===== src/rtl/qddc_pkg.sv =====
// qddc_pkg
// Shared definitions for the quadrature DDC control slice: sequencer states,
// register addresses and the bit positions inside the flag and control words.
package qddc_pkg;

  typedef enum logic [2:0] {
    IDLE     = 3'd0,
    FLUSH    = 3'd1,
    SETTLE   = 3'd2,
    RUN      = 3'd3,
    WAIT_BND = 3'd4
  } state_t;

  localparam logic [1:0] ADDR_FREQ  = 2'd0;
  localparam logic [1:0] ADDR_FLAGS = 2'd1;
  localparam logic [1:0] ADDR_CTRL  = 2'd2;

  // Bit positions in the flags word (address 1)
  localparam int FLAG_DIR     = 0;
  localparam int FLAG_NS_EN   = 1;
  localparam int FLAG_IQ_SWAP = 2;

  // Bit positions in the control word (address 2)
  localparam int CTRL_COMMIT   = 0;
  localparam int CTRL_NO_FLUSH = 1;

endpackage


===== src/rtl/qddc_cfg_regs.sv =====
// qddc_cfg_regs
// Shadow (staged) register file for the DDC tuning settings. Decodes the
// write-only register bus and turns control writes into single-cycle commit
// and no_flush pulses for the sequencer.
//
// Ports:
//   i_clk, i_reset    clock, asynchronous active-high reset
//   i_cfg_wr          single-cycle write strobe
//   i_cfg_addr        register address
//   i_cfg_data        write data
//   o_freq            staged NCO tuning word
//   o_dir             staged NCO direction
//   o_ns_en           staged noise-shaping enable
//   o_iq_swap         staged IQ swap
//   o_commit          commit pulse (combinational, same cycle as the write)
//   o_no_flush        no_flush qualifier, valid only with o_commit
module qddc_cfg_regs
  import qddc_pkg::*;
#(
  parameter int FSZ = 31
) (
  input  logic           i_clk,
  input  logic           i_reset,
  input  logic           i_cfg_wr,
  input  logic [1:0]     i_cfg_addr,
  input  logic [31:0]    i_cfg_data,
  output logic [FSZ-1:0] o_freq,
  output logic           o_dir,
  output logic           o_ns_en,
  output logic           o_iq_swap,
  output logic           o_commit,
  output logic           o_no_flush
);

  logic [FSZ-1:0] r_freq;
  logic           r_dir;
  logic           r_ns_en;
  logic           r_iq_swap;
  logic           w_ctrl_wr;
  logic           w_unused;

  // Upper data bits are don't-care for every register
  assign w_unused = &{1'b0, i_cfg_data};

  always_ff @(posedge i_clk or posedge i_reset) begin
    if (i_reset) begin
      r_freq    <= '0;
      r_dir     <= 1'b0;
      r_ns_en   <= 1'b0;
      r_iq_swap <= 1'b0;
    end else if (i_cfg_wr) begin
      if (i_cfg_addr == ADDR_FREQ) begin
        r_freq <= i_cfg_data[FSZ-1:0];
      end
      if (i_cfg_addr == ADDR_FLAGS) begin
        r_dir     <= i_cfg_data[FLAG_DIR];
        r_ns_en   <= i_cfg_data[FLAG_NS_EN];
        r_iq_swap <= i_cfg_data[FLAG_IQ_SWAP];
      end
    end
  end

  // Commit is left combinational so the active copy happens on the very
  // edge that samples the control write.
  assign w_ctrl_wr  = i_cfg_wr && (i_cfg_addr == ADDR_CTRL);
  assign o_commit   = w_ctrl_wr && i_cfg_data[CTRL_COMMIT];
  assign o_no_flush = w_ctrl_wr && i_cfg_data[CTRL_COMMIT] && i_cfg_data[CTRL_NO_FLUSH];

  assign o_freq    = r_freq;
  assign o_dir     = r_dir;
  assign o_ns_en   = r_ns_en;
  assign o_iq_swap = r_iq_swap;

endmodule


===== src/rtl/qddc_ctrl.sv =====
// qddc_ctrl
// Run-time configuration and retune sequencer for the quadrature DDC.
// Staged settings are applied atomically on a commit, optionally flushing the
// DDC through its reset and discarding CIC transient samples before the
// output stream is re-opened.
//
// Ports:
//   clk, reset           clock, asynchronous active-high reset
//   cfg_wr/addr/data     register write bus
//   ddc_valid/i/q        DDC output stream
//   ddc_reset            reset driven into the DDC
//   lo_freq/lo_dir/lo_ns_en/iq_swap   active tuning settings
//   out_valid/i/q        gated stream toward the consumer (1-cycle latency)
//   busy                 high whenever the sequencer is not in RUN
//   commit_cnt           completed commits, wraps 255 -> 0
module qddc_ctrl
  import qddc_pkg::*;
#(
  parameter int FSZ            = 31,
  parameter int OSZ            = 16,
  parameter int FLUSH_CYCLES   = 4,
  parameter int SETTLE_SAMPLES = 3
) (
  input  logic           clk,
  input  logic           reset,
  input  logic           cfg_wr,
  input  logic [1:0]     cfg_addr,
  input  logic [31:0]    cfg_data,
  input  logic           ddc_valid,
  input  logic [OSZ-1:0] ddc_i,
  input  logic [OSZ-1:0] ddc_q,
  output logic           ddc_reset,
  output logic [FSZ-1:0] lo_freq,
  output logic           lo_dir,
  output logic           lo_ns_en,
  output logic           iq_swap,
  output logic           out_valid,
  output logic [OSZ-1:0] out_i,
  output logic [OSZ-1:0] out_q,
  output logic           busy,
  output logic [7:0]     commit_cnt
);

  localparam int FCW = (FLUSH_CYCLES > 1) ? $clog2(FLUSH_CYCLES) : 1;
  localparam int SCW = (SETTLE_SAMPLES > 1) ? $clog2(SETTLE_SAMPLES) : 1;

  state_t         r_state;
  state_t         w_state_next;
  logic [FCW-1:0] r_flush_cnt;
  logic [SCW-1:0] r_settle_cnt;
  logic           r_pend;
  logic           r_pend_nf;
  logic [FSZ-1:0] r_freq;
  logic           r_dir;
  logic           r_ns_en;
  logic           r_iq_swap;
  logic           r_out_valid;
  logic [OSZ-1:0] r_out_i;
  logic [OSZ-1:0] r_out_q;
  logic [7:0]     r_commit_cnt;

  logic [FSZ-1:0] w_sh_freq;
  logic           w_sh_dir;
  logic           w_sh_ns_en;
  logic           w_sh_iq_swap;
  logic           w_commit;
  logic           w_no_flush;
  logic           w_go;
  logic           w_go_nf;
  logic           w_load_active;
  logic           w_enter_run;
  logic           w_stream_open;
  logic           w_in_seq;

  qddc_cfg_regs #(
    .FSZ(FSZ)
  ) u_cfg_regs (
    .i_clk      (clk),
    .i_reset    (reset),
    .i_cfg_wr   (cfg_wr),
    .i_cfg_addr (cfg_addr),
    .i_cfg_data (cfg_data),
    .o_freq     (w_sh_freq),
    .o_dir      (w_sh_dir),
    .o_ns_en    (w_sh_ns_en),
    .o_iq_swap  (w_sh_iq_swap),
    .o_commit   (w_commit),
    .o_no_flush (w_no_flush)
  );

  // A sequence always lands in RUN for one cycle (so it is counted); a
  // pending commit is then consumed there exactly like a fresh one, merged
  // with any commit arriving on that same cycle.
  assign w_go    = w_commit || r_pend;
  assign w_go_nf = r_pend ? (r_pend_nf || w_no_flush) : w_no_flush;

  always_comb begin
    w_state_next  = r_state;
    w_load_active = 1'b0;
    case (r_state)
      IDLE: begin
        // no_flush is meaningless before the DDC has ever run
        if (w_commit) begin
          w_state_next  = FLUSH;
          w_load_active = 1'b1;
        end
      end
      FLUSH: begin
        if (r_flush_cnt == FCW'(FLUSH_CYCLES - 1)) begin
          w_state_next = (SETTLE_SAMPLES == 0) ? RUN : SETTLE;
        end
      end
      SETTLE: begin
        if (ddc_valid && (r_settle_cnt == SCW'(SETTLE_SAMPLES - 1))) begin
          w_state_next = RUN;
        end
      end
      RUN: begin
        if (w_go) begin
          if (w_go_nf) begin
            w_state_next = WAIT_BND;
          end else begin
            w_state_next  = FLUSH;
            w_load_active = 1'b1;
          end
        end
      end
      WAIT_BND: begin
        // The boundary sample still carries the old settings downstream
        if (ddc_valid) begin
          w_state_next  = RUN;
          w_load_active = 1'b1;
        end
      end
      default: begin
        w_state_next = IDLE;
      end
    endcase
  end

  assign w_enter_run   = (w_state_next == RUN) && (r_state != RUN);
  assign w_stream_open = (r_state == RUN) || (r_state == WAIT_BND);
  assign w_in_seq      = (r_state == FLUSH) || (r_state == SETTLE) || (r_state == WAIT_BND);

  always_ff @(posedge clk or posedge reset) begin
    if (reset) begin
      r_state <= IDLE;
    end else begin
      r_state <= w_state_next;
    end
  end

  // Counters restart whenever their state is not active, so each entry
  // begins from zero without an explicit load.
  always_ff @(posedge clk or posedge reset) begin
    if (reset) begin
      r_flush_cnt  <= '0;
      r_settle_cnt <= '0;
    end else begin
      if (r_state == FLUSH) begin
        r_flush_cnt <= r_flush_cnt + 1'b1;
      end else begin
        r_flush_cnt <= '0;
      end
      if (r_state != SETTLE) begin
        r_settle_cnt <= '0;
      end else if (ddc_valid) begin
        r_settle_cnt <= r_settle_cnt + 1'b1;
      end
    end
  end

  always_ff @(posedge clk or posedge reset) begin
    if (reset) begin
      r_pend    <= 1'b0;
      r_pend_nf <= 1'b0;
    end else if (r_state == RUN) begin
      if (w_go) begin
        r_pend    <= 1'b0;
        r_pend_nf <= 1'b0;
      end
    end else if (w_in_seq && w_commit) begin
      r_pend    <= 1'b1;
      r_pend_nf <= r_pend_nf || w_no_flush;
    end
  end

  always_ff @(posedge clk or posedge reset) begin
    if (reset) begin
      r_freq       <= '0;
      r_dir        <= 1'b0;
      r_ns_en      <= 1'b0;
      r_iq_swap    <= 1'b0;
      r_commit_cnt <= '0;
    end else begin
      if (w_load_active) begin
        r_freq    <= w_sh_freq;
        r_dir     <= w_sh_dir;
        r_ns_en   <= w_sh_ns_en;
        r_iq_swap <= w_sh_iq_swap;
      end
      if (w_enter_run) begin
        r_commit_cnt <= r_commit_cnt + 8'd1;
      end
    end
  end

  always_ff @(posedge clk or posedge reset) begin
    if (reset) begin
      r_out_valid <= 1'b0;
      r_out_i     <= '0;
      r_out_q     <= '0;
    end else begin
      r_out_valid <= ddc_valid && w_stream_open;
      if (ddc_valid) begin
        r_out_i <= ddc_i;
        r_out_q <= ddc_q;
      end
    end
  end

  assign ddc_reset  = (r_state == IDLE) || (r_state == FLUSH);
  assign busy       = (r_state != RUN);
  assign lo_freq    = r_freq;
  assign lo_dir     = r_dir;
  assign lo_ns_en   = r_ns_en;
  assign iq_swap    = r_iq_swap;
  assign out_valid  = r_out_valid;
  assign out_i      = r_out_i;
  assign out_q      = r_out_q;
  assign commit_cnt = r_commit_cnt;

endmodule


===== config.mk =====
export PLATFORM = ihp-sg13g2
export DESIGN_NAME = qddc_ctrl
export DESIGN_NICKNAME = d
export VERILOG_FILES = /design/src/rtl/qddc_pkg.sv /design/src/rtl/qddc_cfg_regs.sv /design/src/rtl/qddc_ctrl.sv
export SDC_FILE = /design/constraint.sdc
export NUM_CORES = 1
export LEC_CHECK = 0
export BUFFER_PORTS_ARGS = -buffer_cell sg13g2_buf_1
export CORE_ASPECT_RATIO = 0.9
export CORE_MARGIN = 22
export CORE_UTILIZATION = 35
export DETAILED_ROUTE_END_ITERATION = 10
export GPL_ROUTABILITY_DRIVEN = 1
export PLACE_DENSITY_LB_ADDON = 0.08
export SLEW_MARGIN = 25
export SYNTH_ARGS = -nofsm -noshare
export SYNTH_HDL_FRONTEND = slang
export SYNTH_SLANG_ARGS = --single-unit

===== constraint.sdc =====
create_clock -name clk -period 4 [get_ports clk]
set_clock_uncertainty 0.1 [all_clocks]
set_input_delay 0.8 -clock clk [delete_from_list [all_inputs] [get_ports clk]]
set_output_delay 0.8 -clock clk [all_outputs]
set_load 0.02 [all_outputs]

===== ihp-sg13g2_excerpts/config.mk =====
# Excerpt of ihp-sg13g2/config.mk
# The design's config.mk overrides what is set with ?=.
export DONT_USE_CELLS += \
sg13g2_lgcp_1 \
sg13g2_sighold \
sg13g2_slgcp_1 \
sg13g2_dfrbp_2
export IO_PLACER_V ?= Metal2
export IO_PLACER_H ?= Metal3
export MIN_ROUTING_LAYER    ?= Metal2
export MAX_ROUTING_LAYER    ?= Metal5

===== ihp-sg13g2_excerpts/tech.lef =====
# Excerpt of ihp-sg13g2/lef/sg13g2_tech.lef
LAYER Metal1
  TYPE ROUTING ;
  DIRECTION HORIZONTAL ;
  PITCH 0.42 ;
  WIDTH 0.16 ;
END Metal1
LAYER Metal2
  TYPE ROUTING ;
  DIRECTION VERTICAL ;
  PITCH 0.48 ;
  WIDTH 0.20 ;
END Metal2
LAYER Metal3
  TYPE ROUTING ;
  DIRECTION HORIZONTAL ;
  PITCH 0.42 ;
  WIDTH 0.20 ;
END Metal3
LAYER Metal4
  TYPE ROUTING ;
  DIRECTION VERTICAL ;
  PITCH 0.48 ;
  WIDTH 0.20 ;
END Metal4
LAYER Metal5
  TYPE ROUTING ;
  DIRECTION HORIZONTAL ;
  PITCH 0.42 ;
  WIDTH 0.20 ;
END Metal5
# Excerpt of ihp-sg13g2/lef/sg13g2_stdcell.lef
SITE CoreSite
  CLASS CORE ;
  SIZE 0.48 BY 3.78 ;
END CoreSite

===== ihp-sg13g2_excerpts/setRC.tcl =====
# Excerpt of ihp-sg13g2/setRC.tcl
# kohm/um and pF/um, for estimates until the routed wires are extracted.
set_layer_rc -layer Metal2 -resistance 2.53519E-03 -capacitance 1.69121E-04
set_layer_rc -layer Metal3 -resistance 1.54329E-03 -capacitance 1.82832E-04
set_layer_rc -layer Metal4 -resistance 6.31424E-04 -capacitance 1.66454E-04
set_layer_rc -layer Metal5 -resistance 6.84051E-04 -capacitance 8.57431E-05
set_wire_rc -signal -resistance 2.07259E-03 -capacitance 1.73072E-04
set_wire_rc -clock -resistance 2.48603E-03 -capacitance 1.44812E-04

===== ihp-sg13g2_excerpts/cells.lib =====
/* Parts of the Liberty data used for synthesis and timing (excerpt, values as in the source).
   Cells: for some kinds of gate, the type with the most instances after synthesis (run 1). It also
   covers part of the worst setup path after synthesis (run 1). Delay tables are given for some arcs
   of that path, cut to the rows and columns near its slews and loads. Of an arc's conditions, only
   those that set its delay on the path are kept. Further tables are examples, with their first few
   index points only. Other cells, attributes and tables are omitted. */
/* ihp-sg13g2/lib/sg13g2_stdcell_typ_1p20V_25C.lib */
library (sg13g2_stdcell_typ_1p20V_25C) {
  delay_model : table_lookup;
  capacitive_load_unit (1,pf);
  leakage_power_unit : "1pW";
  time_unit : "1ns";
  voltage_unit : "1V";
  nom_temperature : 25;
  nom_voltage : 1.2;
  operating_conditions (sg13g2_stdcell_typ_1p20V_25C) {
    process : 1;
    temperature : 25;
    voltage : 1.2;
  }
  power_lut_template (POWER_7x7ds1) {
    variable_1 : input_transition_time;
    variable_2 : total_output_net_capacitance;
  }
  lu_table_template (TIMING_DELAY_7x7ds1) {
    variable_1 : input_net_transition;
    variable_2 : total_output_net_capacitance;
  }
  power_lut_template (passive_POWER_7x1ds1) {
    variable_1 : input_transition_time;
  }
  cell (sg13g2_a22oi_1) {
    area : 10.8486;
    pin (Y) {
      direction : "output";
      function : "!((A1*A2)+(B1*B2))";
      max_capacitance : 0.3;
      timing () {
        related_pin : "A1";
        timing_sense : negative_unate;
        timing_type : combinational;
        when : "(A2 * B1)";
        cell_rise (TIMING_DELAY_7x7ds1) {
          index_1 ("0.0186, 0.0966, 0.174");
          index_2 ("0.001, 0.0234");
          values ( \
            "0.0540753, 0.18555", \
            "0.082028, 0.218856", \
            "0.0986505, 0.246579" \
          );
        }
      }
      timing () {
        related_pin : "B1";
        timing_sense : negative_unate;
        timing_type : combinational;
        when : "(A1 * !A2)";
        cell_fall (TIMING_DELAY_7x7ds1) {
          index_1 ("0.0186, 0.0966, 0.174");
          index_2 ("0.001, 0.0234");
          values ( \
            "0.0392895, 0.132523", \
            "0.0650739, 0.169775", \
            "0.0807496, 0.201356" \
          );
        }
      }
    }
    pin (A1) {
      direction : "input";
      capacitance : 0.00310361;
    }
    pin (A2) {
      direction : "input";
      capacitance : 0.00309569;
    }
    pin (B1) {
      direction : "input";
      capacitance : 0.00303787;
    }
    pin (B2) {
      direction : "input";
      capacitance : 0.00301539;
    }
  }
  cell (sg13g2_and2_1) {
    area : 9.072;
    pin (X) {
      direction : "output";
      function : "(A*B)";
      max_capacitance : 0.3;
      timing () {
        related_pin : "A";
        timing_sense : positive_unate;
        timing_type : combinational;
        cell_rise (TIMING_DELAY_7x7ds1) {
          index_1 ("0.0186, 0.0966");
          index_2 ("0.001, 0.0234, 0.039");
          values ( \
            "0.0662975, 0.135082, 0.178785", \
            "0.0984872, 0.168245, 0.211872" \
          );
        }
      }
    }
    pin (A) {
      direction : "input";
      capacitance : 0.00254256;
    }
    pin (B) {
      direction : "input";
      capacitance : 0.00253612;
    }
  }
  cell (sg13g2_buf_8) {
    area : 23.5872;
    pin (X) {
      direction : "output";
      function : "A";
      max_capacitance : 2.4;
      timing () {
        related_pin : "A";
        timing_sense : positive_unate;
        timing_type : combinational;
        cell_rise (TIMING_DELAY_7x7ds1) {
          index_1 ("0.0186, 0.0966, 0.174, 0.3294");
          index_2 ("0.001, 0.1872");
          values ( \
            "0.0558704, 0.128711", \
            "0.0936785, 0.167695", \
            "0.118276, 0.194256", \
            "0.153844, 0.234287" \
          );
        }
      }
    }
    pin (A) {
      direction : "input";
      capacitance : 0.00856578;
    }
  }
  cell (sg13g2_dfrbpq_1) {
    area : 48.9888;
    cell_leakage_power : 510.516;
    pin (Q) {
      direction : "output";
      function : "IQ";
      max_capacitance : 0.3;
    }
    pin (CLK) {
      direction : "input";
      capacitance : 0.00276968;
      internal_power () {
        rise_power (passive_POWER_7x1ds1) {
          index_1 ("0.0186, 0.0966, 0.174");
          values ( \
            "0.0110468, 0.0106605, 0.0106869" \
          );
        }
      }
    }
    pin (D) {
      direction : "input";
      capacitance : 0.00141962;
    }
    pin (RESET_B) {
      direction : "input";
      capacitance : 0.00508666;
    }
    ff (IQ,IQN) {
      clear : "RESET_B'";
      clocked_on : "CLK";
      next_state : "D";
    }
  }
  cell (sg13g2_mux2_1) {
    area : 18.144;
    cell_leakage_power : 246.339;
    pin (X) {
      direction : "output";
      function : "(!S*A0)+(S*A1)";
      max_capacitance : 0.3;
      timing () {
        related_pin : "S";
        timing_sense : negative_unate;
        timing_type : combinational;
        when : "(A0 * !A1)";
        cell_fall (TIMING_DELAY_7x7ds1) {
          index_1 ("0.0186, 0.0966");
          index_2 ("0.001, 0.0234, 0.039");
          values ( \
            "0.138607, 0.204684, 0.240811", \
            "0.171992, 0.237997, 0.274246" \
          );
        }
      }
      internal_power () {
        related_pin : "S";
        rise_power (POWER_7x7ds1) {
          index_1 ("0.0186, 0.0966, 0.174");
          index_2 ("0.001, 0.0234, 0.039");
          values ( \
            "0.00907677, 0.00945737, 0.00948487", \
            "0.00898543, 0.00934673, 0.00940513", \
            "0.00895423, 0.00924473, 0.00930633" \
          );
        }
      }
    }
    pin (A0) {
      direction : "input";
      capacitance : 0.00278055;
    }
    pin (A1) {
      direction : "input";
      capacitance : 0.00288461;
    }
    pin (S) {
      direction : "input";
      capacitance : 0.00505031;
    }
  }
  cell (sg13g2_nand2_1) {
    area : 7.2576;
    cell_leakage_power : 81.2456;
    pin (Y) {
      direction : "output";
      function : "!(A*B)";
      max_capacitance : 0.3;
    }
    pin (A) {
      direction : "input";
      capacitance : 0.00288593;
    }
    pin (B) {
      direction : "input";
      capacitance : 0.00297812;
    }
  }
  cell (sg13g2_nor2_1) {
    area : 7.2576;
    cell_leakage_power : 82.9235;
    pin (Y) {
      direction : "output";
      function : "!(A+B)";
      max_capacitance : 0.3;
    }
    pin (A) {
      direction : "input";
      capacitance : 0.00304068;
    }
    pin (B) {
      direction : "input";
      capacitance : 0.00291906;
    }
  }
  cell (sg13g2_nor2b_2) {
    area : 12.7008;
    pin (Y) {
      direction : "output";
      function : "!(A+!B_N)";
      max_capacitance : 0.6;
      timing () {
        related_pin : "B_N";
        timing_sense : positive_unate;
        timing_type : combinational;
        cell_rise (TIMING_DELAY_7x7ds1) {
          index_1 ("0.0186, 0.0966, 0.174");
          index_2 ("0.001, 0.0468, 0.078");
          values ( \
            "0.0785573, 0.213982, 0.30378", \
            "0.116584, 0.252127, 0.34221", \
            "0.14183, 0.278166, 0.368214" \
          );
        }
      }
    }
    pin (A) {
      direction : "input";
      capacitance : 0.00567165;
    }
    pin (B_N) {
      direction : "input";
      capacitance : 0.00268047;
    }
  }
  cell (sg13g2_xor2_1) {
    area : 14.5152;
    cell_leakage_power : 184.817;
    pin (X) {
      direction : "output";
      function : "(A^B)";
      max_capacitance : 0.3;
    }
    pin (A) {
      direction : "input";
      capacitance : 0.00574527;
    }
    pin (B) {
      direction : "input";
      capacitance : 0.00513561;
    }
  }
}

## Use of the excerpt's cells after synthesis (run 1)

Instances and area:

| library cell | count | total area (sq um) |
|---|---|---|
| dfrbpq_1 | 118 | 5780.7 |
| mux2_1 | 101 | 1832.5 |
| nor2_1 | 10 | 72.6 |
| xor2_1 | 9 | 130.6 |
| nand2_1 | 8 | 58.1 |
| buf_8 | 6 | 141.5 |
| and2_1 | 5 | 45.4 |
| a22oi_1 | 3 | 32.5 |
| nor2b_2 | 2 | 25.4 |
| types not in the excerpt (19) | 50 | 544.3 |
| total | 312 | 8663.6 |

## Cell delays on the worst setup path before layout (run 1)

Ideal clock, no wire load.

- Path type: in2reg
- Arrival at the input port: 0.8000 ns

Arc by arc:

| library cell | timing arc | edges | slew at the input (ns) | load (pF) | cell delay (ns) |
|---|---|---|---|---|---|
| nor2b_2 | B_N to Y | rise to rise | 0.0000 | 0.0106 | 0.0979 |
| and2_1 | A to X | rise to rise | 0.0619 | 0.0093 | 0.1099 |
| a22oi_1 | B1 to Y | rise to fall | 0.0518 | 0.0064 | 0.0739 |
| a22oi_1 | A1 to Y | fall to rise | 0.0684 | 0.0087 | 0.1184 |
| buf_8 | A to X | rise to rise | 0.1153 | 0.0524 | 0.1202 |
| buf_8 | A to X | rise to rise | 0.0430 | 0.0510 | 0.0874 |
| mux2_1 | S to X | rise to fall | 0.0395 | 0.0014 | 0.1488 |

- Arrival time: 1.5564 ns
- Required time: 3.7779 ns
- Setup slack: 2.2215 ns

==> flow_results.org, run 1 <==
** Clock network
- The clock passes through at most 3 buffers.
- The clock drives 118 sinks.
- Cts bufs inserted :: 49
- Post-cts resize count :: 0
- Clock slew at the register clock pins of the worst setup and hold paths :: 0.02 ns
- The later pin in the worst-skew pair is clocked with a latency of 0.36 ns.
- In this run the number of H-tree levels came out at 5.
- In this run the clock root is driven by a sg13g2_buf_8.
- CTS hold repair buffers :: 0
- TritonCTS clock tree :: built
- Post-CTS setup buffers :: 0

** Floorplanning
- The floorplan step set the die height to 193 um.
- During tapcell insertion the tool placed 0 well taps.
- Starting Density :: 0.355
- The floorplan has 39 rows.
- Die span in x :: 210 um
- Core region area :: 0.0244 mm2
- For this design the top-level I/O count stands at 147.
- The die covers 0.0406 mm2.

** Layout
- From synthesis to final layout, the design area changed by 30.0%.
- Layout net count :: 597
- Final Core Density :: 0.461
- Fraction of layout cells with a size suffix above 1 :: 0.110
- 0 antenna diodes ended up in the layout.
- For this run, the number of standard cells in the final layout without fillers is 535.

** Logic synthesis
- For this run, the number of Yosys warnings is 1.
- Number of nets produced by synthesis :: 382
- Leading cell types by count after synthesis :: sg13g2_dfrbpq_1, sg13g2_mux2_1, sg13g2_nor2_1
- sg13g2_dfrbpq_1 is the most common cell in the netlist.
- sg13g2_dfrbpq_1 takes more of the synthesized area than any other cell.
- The netlist uses 28 different library cells.
- Portion of the post-synthesis area used by sequential elements :: 0.667
- Gate count after technology mapping :: 312
- A synthesized cell averages 27.8 um2.
- Synth top area share :: 0.667
- Most used flip-flop cell after synthesis :: sg13g2_dfrbpq_1
- Mapped Area :: 0.00866 mm2
- Total of flip-flops plus latches after synthesis :: 118
- Cells taking the most area after synthesis :: sg13g2_dfrbpq_1, sg13g2_mux2_1, sg13g2_buf_8

** Route
- After detailed routing, the number of vias per cell comes to 5.69.
- Summed over all nets, wire length on Metal3 after detailed routing comes to 8.62 mm.
- 1st-iter DRT viols :: 61
- For this block, wires on Metal2 add up to 8.67 mm.
- Vias :: 3042
- DRC violations left :: 0
- After detailed routing, the Metal4 layer carries 1 um of wire.
- Summed over all layers, the routed wires come to 17.3 mm.
- Post-DR wirelength/cell :: 32.3 um
- In this run the remaining antenna-violating nets after routing total 0.
- Count of TritonRoute iterations in the first routing pass :: 3

** Setup path
- For this design, the slowest cell found on the critical path is sg13g2_a22oi_1.
- The worst setup path is captured at a register.
- Critical Path, Cell by Cell :: buf_1, and2_1, and2_1, a22oi_1, a22oi_1, buf_2, buf_1, a21oi_1, xor2_1
- The number of cells on the worst reg-to-reg path is 8.
- STA puts the critical path data arrival time at 2.33 ns.
- Crit-path max cell delay :: 0.36 ns
- Largest fanout on the critical path :: 8
- By startpoint and endpoint, the worst setup path is classified as input port to register.
- Type of origin of the critical path :: input port
- CP Data Required Time :: 4.14 ns

** Timing
- Setup repair after global routing left no endpoint under its margin.
- The worst pin sits at a relative slew slack of 0.828.
- Setup violations remaining at the end of the flow were counted as 0.
- Slew at the pin closest to its max-slew limit :: 0.431 ns
- Period utilization :: 0.547
- The max-slew violation count was 0.
- Sum of negative setup slack :: 0 ns
- Highest achievable clock rate :: 457 MHz
- Final-report hold violation count :: 0
- Shortest period the worst path allows :: 2.19 ns
- The number of max-fanout violations in the final report was 1.

** Global route
- Gr busiest metal :: Metal2
- Routing usage on Metal4 :: 0
- Pin count of the biggest net entering global routing :: 17
- GR Util Metal2 :: 0.133
- Global routing finished with a remaining overflow of 0.
- The via count of the first global-routing pass came to 3517.
- Global routing usage summed across all routing layers :: 0.0590
- The first global-routing pass estimated 26.0 mm of wire.
- The initial antenna violation count came to 0.
- In the global route stage, Metal3 resource usage came out at 0.106.

** Min path
- In this run the worst hold path is classified as register to register.
- Hold depth :: 1

** Power
- Overall power consumption after layout is estimated at 4.30 mW.
- Power Dens Cells :: 381 mW/mm2
- The analysis attributes to cell leakage a power of 907 nW.
- VDD sags by at most 0.0115 V.

** Outcome
- Violations in the final reports :: fanout limit
- Result of the run :: complete, but fails checks

** Flow run
- Number of maximum-capacitance violations :: 0

** Place
- Summed over all nets, the half-perimeter wirelength after detailed placement is 13.2 mm.
- In this run, placement finished with an instance count of 476.
- I/O Buffers :: 145
- GPL Wtd Cong :: 0.564
==> critical path, delay by kind of cell <==
kind | cells | cell delay, ns
AOI/OAI and AO/OA | 3 | 0.58
buffers and inverters | 3 | 0.59
and+or+nand+nor | 2 | 0.24
xor gates and xnor gates | 1 | 0.11
==> state kept, by name (all words and copies together), names as in the netlist, 2 cells and up <==
register and flops:
lo_freq 31, out_q 16, r_settle_cnt 2, r_flush_cnt 2, out_i 16, u_cfg_regs.o_freq 31, r_state 3, commit_cnt 8
==> through the flow <==
stage	hold slack [ns]	instance area [um2]	setup WS [ns]
2_1_floorplan	0.152	8660	0.870
3_3_place_gp	0.163	9710	1.38
3_5_place_dp	0.169	9710	1.36
4_1_cts	0.175	11300	1.76
5_1_grt	0.203	11300	1.60
6_report	0.169	11300	1.81
==> layer usage <==
layer,part of all wire,vias to the layer above
Metal1,-,1638
Metal2,0.50,1402
Metal3,0.50,2
Metal4,0.000058,0
Metal5,0,-
==> area by class of cell <==
| type | count | area [um2] |
|---|---|---|
| Clock inverter | 10 | 54.4 |
| Inverter | 4 | 21.8 |
| Timing Repair Buffer | 179 | 1300 |
| Clock buffer | 49 | 1500 |
| Sequential cell | 118 | 5780 |
| Fill cell | 1391 | 13100 |
| Multi-Input combinational cell | 175 | 2600 |
==> power breakdown <==
part | switching [mW] | internal, mW
sequential | 0.108 | 1.99
combinational | 0.307 | 0.252
clock | 0.453 | 1.19
==> cells in the final DEF (no fill, tap or decap), drive strengths merged <==
cell | Yosys | routed
buf | 15 | 228
dfrbpq | 118 | 118
mux2 | 101 | 101
inv | 4 | 14
nor2 | 10 | 10
a21oi | 10 | 10
xor2 | 9 | 9
nand2 | 8 | 8
and2 | 5 | 5
o21ai | 5 | 5
nand2b | 5 | 5
nor2b | 4 | 4
a22oi | 3 | 3
nand3 | 3 | 3
nand4 | 3 | 3
or2 | 2 | 2
xnor2 | 2 | 2
nor3 | 2 | 2
a221oi | 1 | 1
and4 | 1 | 1
nand3b | 1 | 1
==> kinds of logic (layout without fill, tap and decap cells) <==
family                 count (synthesis)  count (layout)  share of synthesized area
AO/OA/AOI/OAI                         19              19                     0.0249
XOR/XNOR                              11              11                     0.0184
buffers and inverters                 19             242                     0.0325
flip-flops                           118             118                      0.667
multiplexers                         101             101                      0.212
AND/OR/NAND/NOR                       44              44                     0.0454
==> final timing paths <==
check	to	slack, ns	startpoint
min	commit_cnt[7]	0.17	commit_cnt[7]
max in group asynchronous	u_cfg_regs.o_freq[5]	2.19	reset
max	commit_cnt[6]	1.81	cfg_data[0]
max reg2reg	commit_cnt[6]	2.19	r_state[0]
min reg2reg	commit_cnt[7]	0.17	commit_cnt[7]
min in group asynchronous	lo_freq[30]	0.70	reset
(Power assumes the default switching activity.)
==> run 2: changes to the inputs <==
==> constraint.sdc (replaced) <==
create_clock -name clk -period 2.3 [get_ports clk]
set_clock_uncertainty 0.1 [all_clocks]
set_input_delay 0.46 -clock clk [delete_from_list [all_inputs] [get_ports clk]]
set_output_delay 0.46 -clock clk [all_outputs]
set_load 0.02 [all_outputs]
==> flow_results.org, run 2 (synthesis results as in run 1) <==
** Outcome
- The flow ran to the end, but the final reports show violations.
- Violations in the final reports :: fanout limit

** Layout
- In the final layout, the multi-input gates occupy 0.00260 mm2.
- The count of cells in the finished layout, fillers not included, comes to 540.
- Of the cells placed in the final design, the portion with a size suffix greater than 1 is 0.126.
- In the layout the commonest cells are sg13g2_buf_1, sg13g2_dfrbpq_1, sg13g2_mux2_1.
- Sequential cell area in the final layout :: 0.00578 mm2
- Once layout is done, the placed cells without fillers occupy 0.0113 mm2.
- The number of antenna diodes in the final layout is 0.
- Most frequent standard cell in the layout excluding fill and tap cells :: sg13g2_buf_1
- Relative to the synthesized area, the layout overhead comes to 30.7%.
- Final Core Density :: 0.464
- Layout net count :: 602
- Counting the fill cells in the layout gives 1386.

** Clock network
- Clock tree buffer depth :: 3
- For this design, the sink count on the clock tree is 118.
- Clock slew at the register clock pins of the worst setup and hold paths :: 0.02 ns
- In this run, post-CTS repair resized a total of 0 instances.
- CTS hold repair buffers :: 0
- CTS H-tree depth :: 5
- The number of clock buffers added by TritonCTS is 49.
- The later pin in the worst-skew pair is clocked with a latency of 0.36 ns.
- The root buffer cell chosen for the clock tree is sg13g2_buf_8.
- Post-CTS setup buffers :: 0
- TritonCTS clock tree :: built

** Global route
- The initial antenna violation count was 0.
- Pin count of the biggest net entering global routing :: 17
- The via count of the first global-routing pass came to 3540.
- In the global route stage, overall resource usage came out at 0.0604.
- The first global-routing pass estimated 26.6 mm of wire.
- Global route total overflow :: 0

** Floorplanning
- The floorplan has 39 rows.
- Core region area :: 0.0244 mm2
- Starting Density :: 0.355
- The floorplan step set the die height to 193 um.
- Die area :: 0.0406 mm2
- In this run the count of I/O pins placed on the die edge is 147.
- Die span in x :: 210 um
- Across the placement rows, the number of tap cells is 0.

** Timing
- In the post-route analysis, the smallest setup slack over all paths is 0.731 ns.
- The total count of hold-check failures in the final report came to 0.
- The routed design could run at a clock period as short as 1.57 ns.
- At the pin with the least slew margin, the transition time is 0.399 ns.
- Tightest slew margin relative to the limit :: 0.841
- Worst hold slack :: 0.173 ns
- Setup violations remaining at the end of the flow were counted as 0.
- Of the available clock period, the critical path in the final layout requires 0.682.
- The max-slew violation count came to 0.
- The number of max-fanout violations in the final report was 1.
- Setup repair after global routing left no endpoint under its margin.
- For the final routed database, the setup TNS stands at 0 ns.
- Based on the critical path, the design can be clocked at up to 638 MHz.

** Route
- 1st-iter DRT viols :: 84
- After detailed routing, the number of vias per cell comes to 5.63.
- The first TritonRoute pass finished after 4 iterations.
- Vias :: 3040
- DRT antenna net count :: 0
- Dividing the detail-routed wire length by the instance count gives 32.2 um.
- DRC violations left :: 0
- Total wirelength of the detailed-routed design :: 17.4 mm

** Place
- Once placement finished, the instance area stood at 0.00976 mm2.
- Routability-driven placement finished with a final weighted congestion of 0.571.
- After detailed placement, the design holds a cell count of 481.
- I/O Buffers :: 145
- Sum of net half-perimeters after detailed placement :: 13.4 mm
- Worst-case setup slack after placement :: 0.387 ns

** Power
- Cell internal power was estimated by the tool at 5.96 mW.
- Part of the total power dissipated in sequential elements :: 0.486
- For this design the ratio of total power to cell area is 661 mW/mm2.
- Combinational share of power :: 0.131
- The worst-case IR drop observed on VDD is 0.00599 V.
- Of the total power, the share spent switching nets is 0.203.
- Switching power summed over all nets :: 1.52 mW
- Leakage power of the design :: 905 nW
- Of the total power, the clock network draws 0.383.
- Power comes to 7.48 mW.

** Flow run
- Number of maximum-capacitance violations :: 0

** Setup path
- The critical path crosses 3 cells after its start point.
- STA classifies the critical path endpoint as an output port.
- In this design, the stage delay of the slowest critical-path cell is 0.24 ns.
- The number of cells on the worst reg-to-reg path is 8.
- The critical path is of the register to output port type.
- Data on the critical path arrives at its endpoint at 1.01 ns.
- At the worst endpoint, the required time is 1.74 ns.
- Along the worst path, the maximum fanout reaches 8.
- STA classifies the critical path startpoint as a register.
- Delay-heaviest family, CP :: simple AND/OR/NAND/NOR gates
- CP max-delay cell :: sg13g2_dfrbpq_1
- The number of buffers and inverters on the critical path is 1.
- The critical path goes through and2_1, nand2b_2, buf_1.

** Min path
- The path class of the tightest hold or removal check is register to register.
- Counting instances, the worst hold path has a depth of 1.
==> run 2: cell count changes in the layout (fill, tap and decap cells not counted) <==
cell / delta
sg13g2_buf_4: +1
sg13g2_buf_1: -3
sg13g2_inv_2: +1
sg13g2_buf_2: +7
sg13g2_inv_1: -1
==> run 2: final cells by class <==
| class | instances | area share |
|---|---|---|
| multi-input cells | 175 | 0.230 |
| flip-flops and latches | 118 | 0.511 |
| clock buffers | 49 | 0.133 |
| clock inverters | 10 | 0.00481 |
| repair buffers | 184 | 0.120 |
| inverters | 4 | 0.00208 |
==> run 2: path summary, 6_finish.rpt <==
path | start | to | slack, ns
max | r_state[0] | busy | 0.73
max reg2reg | r_state[0] | commit_cnt[6] | 0.79
min reg2reg | commit_cnt[7] | commit_cnt[7] | 0.17
max in group asynchronous | reset | u_cfg_regs.o_freq[9] | 1.29
min in group asynchronous | reset | lo_freq[7] | 0.40
min | commit_cnt[7] | commit_cnt[7] | 0.17
==> run 2: power by group through the flow <==
stage	clock (mW)	sequential, mW	combinational, mW
2_1_floorplan	0	3.83	0.465
3_3_place_gp	0	3.65	1.00
3_5_place_dp	0	3.66	1.01
4_1_cts	2.90	3.65	1.01
5_1_grt	3.02	3.69	1.08
6_report	2.87	3.64	0.977
==> run 2: routing by layer <==
metal / GRT usage / wire length [um]
Metal2: 0.144 / 9180
Metal3: 0.103 / 8210
Metal4: 0 / 15
Metal5: 0 / 0
==> run 2: worst reg2reg max path, stage delays in order (launching register included) <==
cell and delay, ns:
sg13g2_dfrbpq_1 0.24, sg13g2_and2_1 0.14, sg13g2_nand2b_2 0.12, sg13g2_nor2_1 0.09, sg13g2_a22oi_1 0.11, sg13g2_buf_2 0.16, sg13g2_buf_1 0.20, sg13g2_a21oi_1 0.12
sg13g2_xor2_1 0.11
==> run 3: changes to the inputs <==
==> constraint.sdc (replaced) <==
create_clock -name clk -period 1.3 [get_ports clk]
set_clock_uncertainty 0.1 [all_clocks]
set_input_delay 0.26 -clock clk [delete_from_list [all_inputs] [get_ports clk]]
set_output_delay 0.26 -clock clk [all_outputs]
set_load 0.02 [all_outputs]
==> flow_results.org, run 3 (synthesis results as in run 1) <==
** Outcome
- The run finished, with violations left.
- The final reports fail on fanout limit.

** Timing
- At the pin with the least slew margin, the transition time is 0.240 ns.
- Worst hold slack :: 0.0293 ns
- Setup repair after global routing could not meet its margin everywhere.
- Headroom to the max-slew limit came out at 0.904.
- The number of max-fanout violations in the final report was 1.
- Sum of negative setup slack :: 0 ns
- The max-slew violation count was 0.
- Final-report setup violation count :: 0
- Static timing analysis puts the maximum clock frequency at 795 MHz.
- Shortest period the worst path allows :: 1.26 ns
- Period utilization :: 0.968
- The total count of hold-check failures in the final report came to 0.

** Global route
- Global route total overflow :: 0
- Pin count of the biggest net entering global routing :: 17
- Number of global-route vias before repair :: 4028
- Global routing usage summed across all routing layers :: 0.0651
- The first global-routing pass estimated 28.9 mm of wire.
- Number of antenna violations at the first check in global routing :: 0

** Flow run
- Number of maximum-capacitance violations :: 0

** Setup path
- CP Data Required Time :: 0.94 ns
- Endpoint arrival time on the critical path :: 0.90 ns
- The largest single stage delay on the critical path is 0.20 ns.
- The setup path with the least slack is of type register to output port.
- Largest fanout on the critical path :: 5
- Delay-heaviest family, CP :: flip-flops
- Startpoint of the most critical setup path :: r_state[0]
- The startpoint identified for the worst register-to-register timing path is r_state[1].
- Traced cell by cell, the critical path runs through and2_2, nand2b_2, buf_8, buf_8.
- CP max-delay cell :: sg13g2_dfrbpq_2
- Together, buffers and inverters on the worst path number 2.
- STA classifies the critical path endpoint as an output port.
- The most numerous cell type found on the critical path is sg13g2_buf_8.
- Type of origin of the critical path :: register

** Floorplanning
- The floorplan step defined a die boundary enclosing 0.0406 mm2.
- Starting Density :: 0.355
- From left edge to right edge, the die measures 210 um.
- Across the placement rows, the number of tap cells is 0.
- Row count :: 39
- The total area inside the core boundary comes to 0.0244 mm2.
- Die height :: 193 um
- During I/O placement, the number of pins put on the boundary was 147.

** Power
- Summing internal, switching and leakage power gives 13.6 mW.
- For this design the ratio of total power to cell area is 1050 mW/mm2.
- Portion of total power attributed to the clock network :: 0.374
- Part of the total power dissipated in sequential elements :: 0.476
- Combinational share of power :: 0.150
- In this run the static leakage power is 845 nW.
- Switching share of power :: 0.203
- Switching power summed over all nets :: 2.76 mW
- IR Drop Worst-Case VDD :: 0.00771 V
- Internal power comes to 10.8 mW.

** Place
- Area of placed instances :: 0.0102 mm2
- GPL Wtd Cong :: 0.580
- Sum of net half-perimeters after detailed placement :: 13.5 mm
- In this run the tool buffered the top-level ports with 145 buffer cells.

** Layout
- Of the cells placed in the final design, the portion with a size suffix greater than 1 is 0.154.
- After the last flow step, the layout net total stands at 699.
- Most frequent standard cell in the layout excluding fill and tap cells :: sg13g2_buf_1
- The finished cells cover 0.0129 mm2.
- At the end of the flow the core is filled with cells to 0.527.
- Counting the fill cells in the layout gives 1282.
- Area added between synthesis and finish :: 48.6%
- Antenna diode count :: 0
- Commonest cells after routing, fill and taps aside :: sg13g2_buf_1, sg13g2_dfrbpq_1, sg13g2_mux2_1

** Route
- In this run the remaining antenna-violating nets after routing total 0.
- The detailed router put a total of 9.85 mm of wire on Metal2.
- Count of TritonRoute iterations in the first routing pass :: 4
- For this block, the initial DRC count from the detailed router was 90.
- Total wirelength of the detailed-routed design :: 18.8 mm
- Dividing the detail-routed wire length by the instance count gives 29.5 um.
- Wire segments on Metal4 add up to 131 um in the final route.
- Number of vias per cell :: 5.36
- Wire segments on Metal3 add up to 8.83 mm in the final route.
- Across all layers, the routed design uses 3412 vias.
- In the routed design, unresolved DRC markers number 0.

** Clock network
- Clock slew at the register clock pins of the worst setup and hold paths :: 0.02 ns
- In this run the deepest clock path goes through 3 buffers.
- Clock insertion delay at the later pin of the skew report :: 0.36 ns
- In this run the clock root is driven by a sg13g2_buf_8.
- Counting every sink on the clock net gives 118.
- TritonCTS built the clock tree.
- The number of clock buffers added by TritonCTS is 49.
- CTS H-tree depth :: 5

** Min path
- In this run the worst hold path is classified as input port to register.
- The startpoint identified for the worst hold timing path is cfg_data[2].
[run 3: through the flow]
| step | cells | setup slack, ns |
|---|---|---|
| 3_5_place_dp | 507 | -0.175 |
| 2_1_floorplan | 312 | 0.0615 |
| 6_report | 637 | 0.0418 |
| 5_1_grt | 637 | -0.0281 |
| 4_1_cts | 631 | 0.00278 |
| 3_3_place_gp | 507 | -0.137 |
[run 3: final timing paths]
check,endpoint,slack (ns),cells after the start
max in group asynchronous,u_cfg_regs.o_freq[15],0.66,4
hold reg to reg,r_flush_cnt[0],0.17,1
setup / recovery,busy,0.04,4
min in group asynchronous,out_q[5],0.05,2
hold / removal,u_cfg_regs.o_iq_swap,0.03,2
setup reg to reg,commit_cnt[6],0.05,8
[run 3: repair_timing]
| action | in CTS | in global routing |
|---|---|---|
| hold buffers | 60 | 0 |
| pin swaps | 1 | 5 |
| hold endpoints to repair | 60 | 0 |
| endpoints found under the setup margin | 1 | 27 |
| gates resized for setup | 7 | 10 |
| setup buffers | 5 | 8 |
[run 3: power groups by stage]
| stage | Clock [mW] | Sequential [mW] | Combinational [mW] |
|---|---|---|---|
| after CTS | 5.15 | 6.47 | 2.03 |
| after global placement | 0 | 6.48 | 1.90 |
| after global routing | 5.35 | 6.55 | 2.23 |
| final | 5.07 | 6.45 | 2.03 |
| after detailed placement | 0 | 6.49 | 1.90 |
| after floorplan | 0 | 6.77 | 0.822 |
[run 3: layout make-up]
| type | instances | area [um2] | area share |
|---|---|---|---|
| Inverter | 4 | 27.2 | 0.00211 |
| Clock inverter | 10 | 54.4 | 0.00423 |
| Clock buffer | 49 | 1500 | 0.117 |
| Sequential cell | 118 | 5790 | 0.449 |
| Timing Repair Buffer | 281 | 2880 | 0.224 |
| Multi-Input combinational cell | 175 | 2620 | 0.203 |
[run 3: routing by layer]
layer,vias up,global-route usage,part of all wire
Metal1,1839,-,-
Metal3,18,0.110,0.47
Metal4,0,0,0.0070
Metal2,1555,0.157,0.52
Metal5,-,0,0
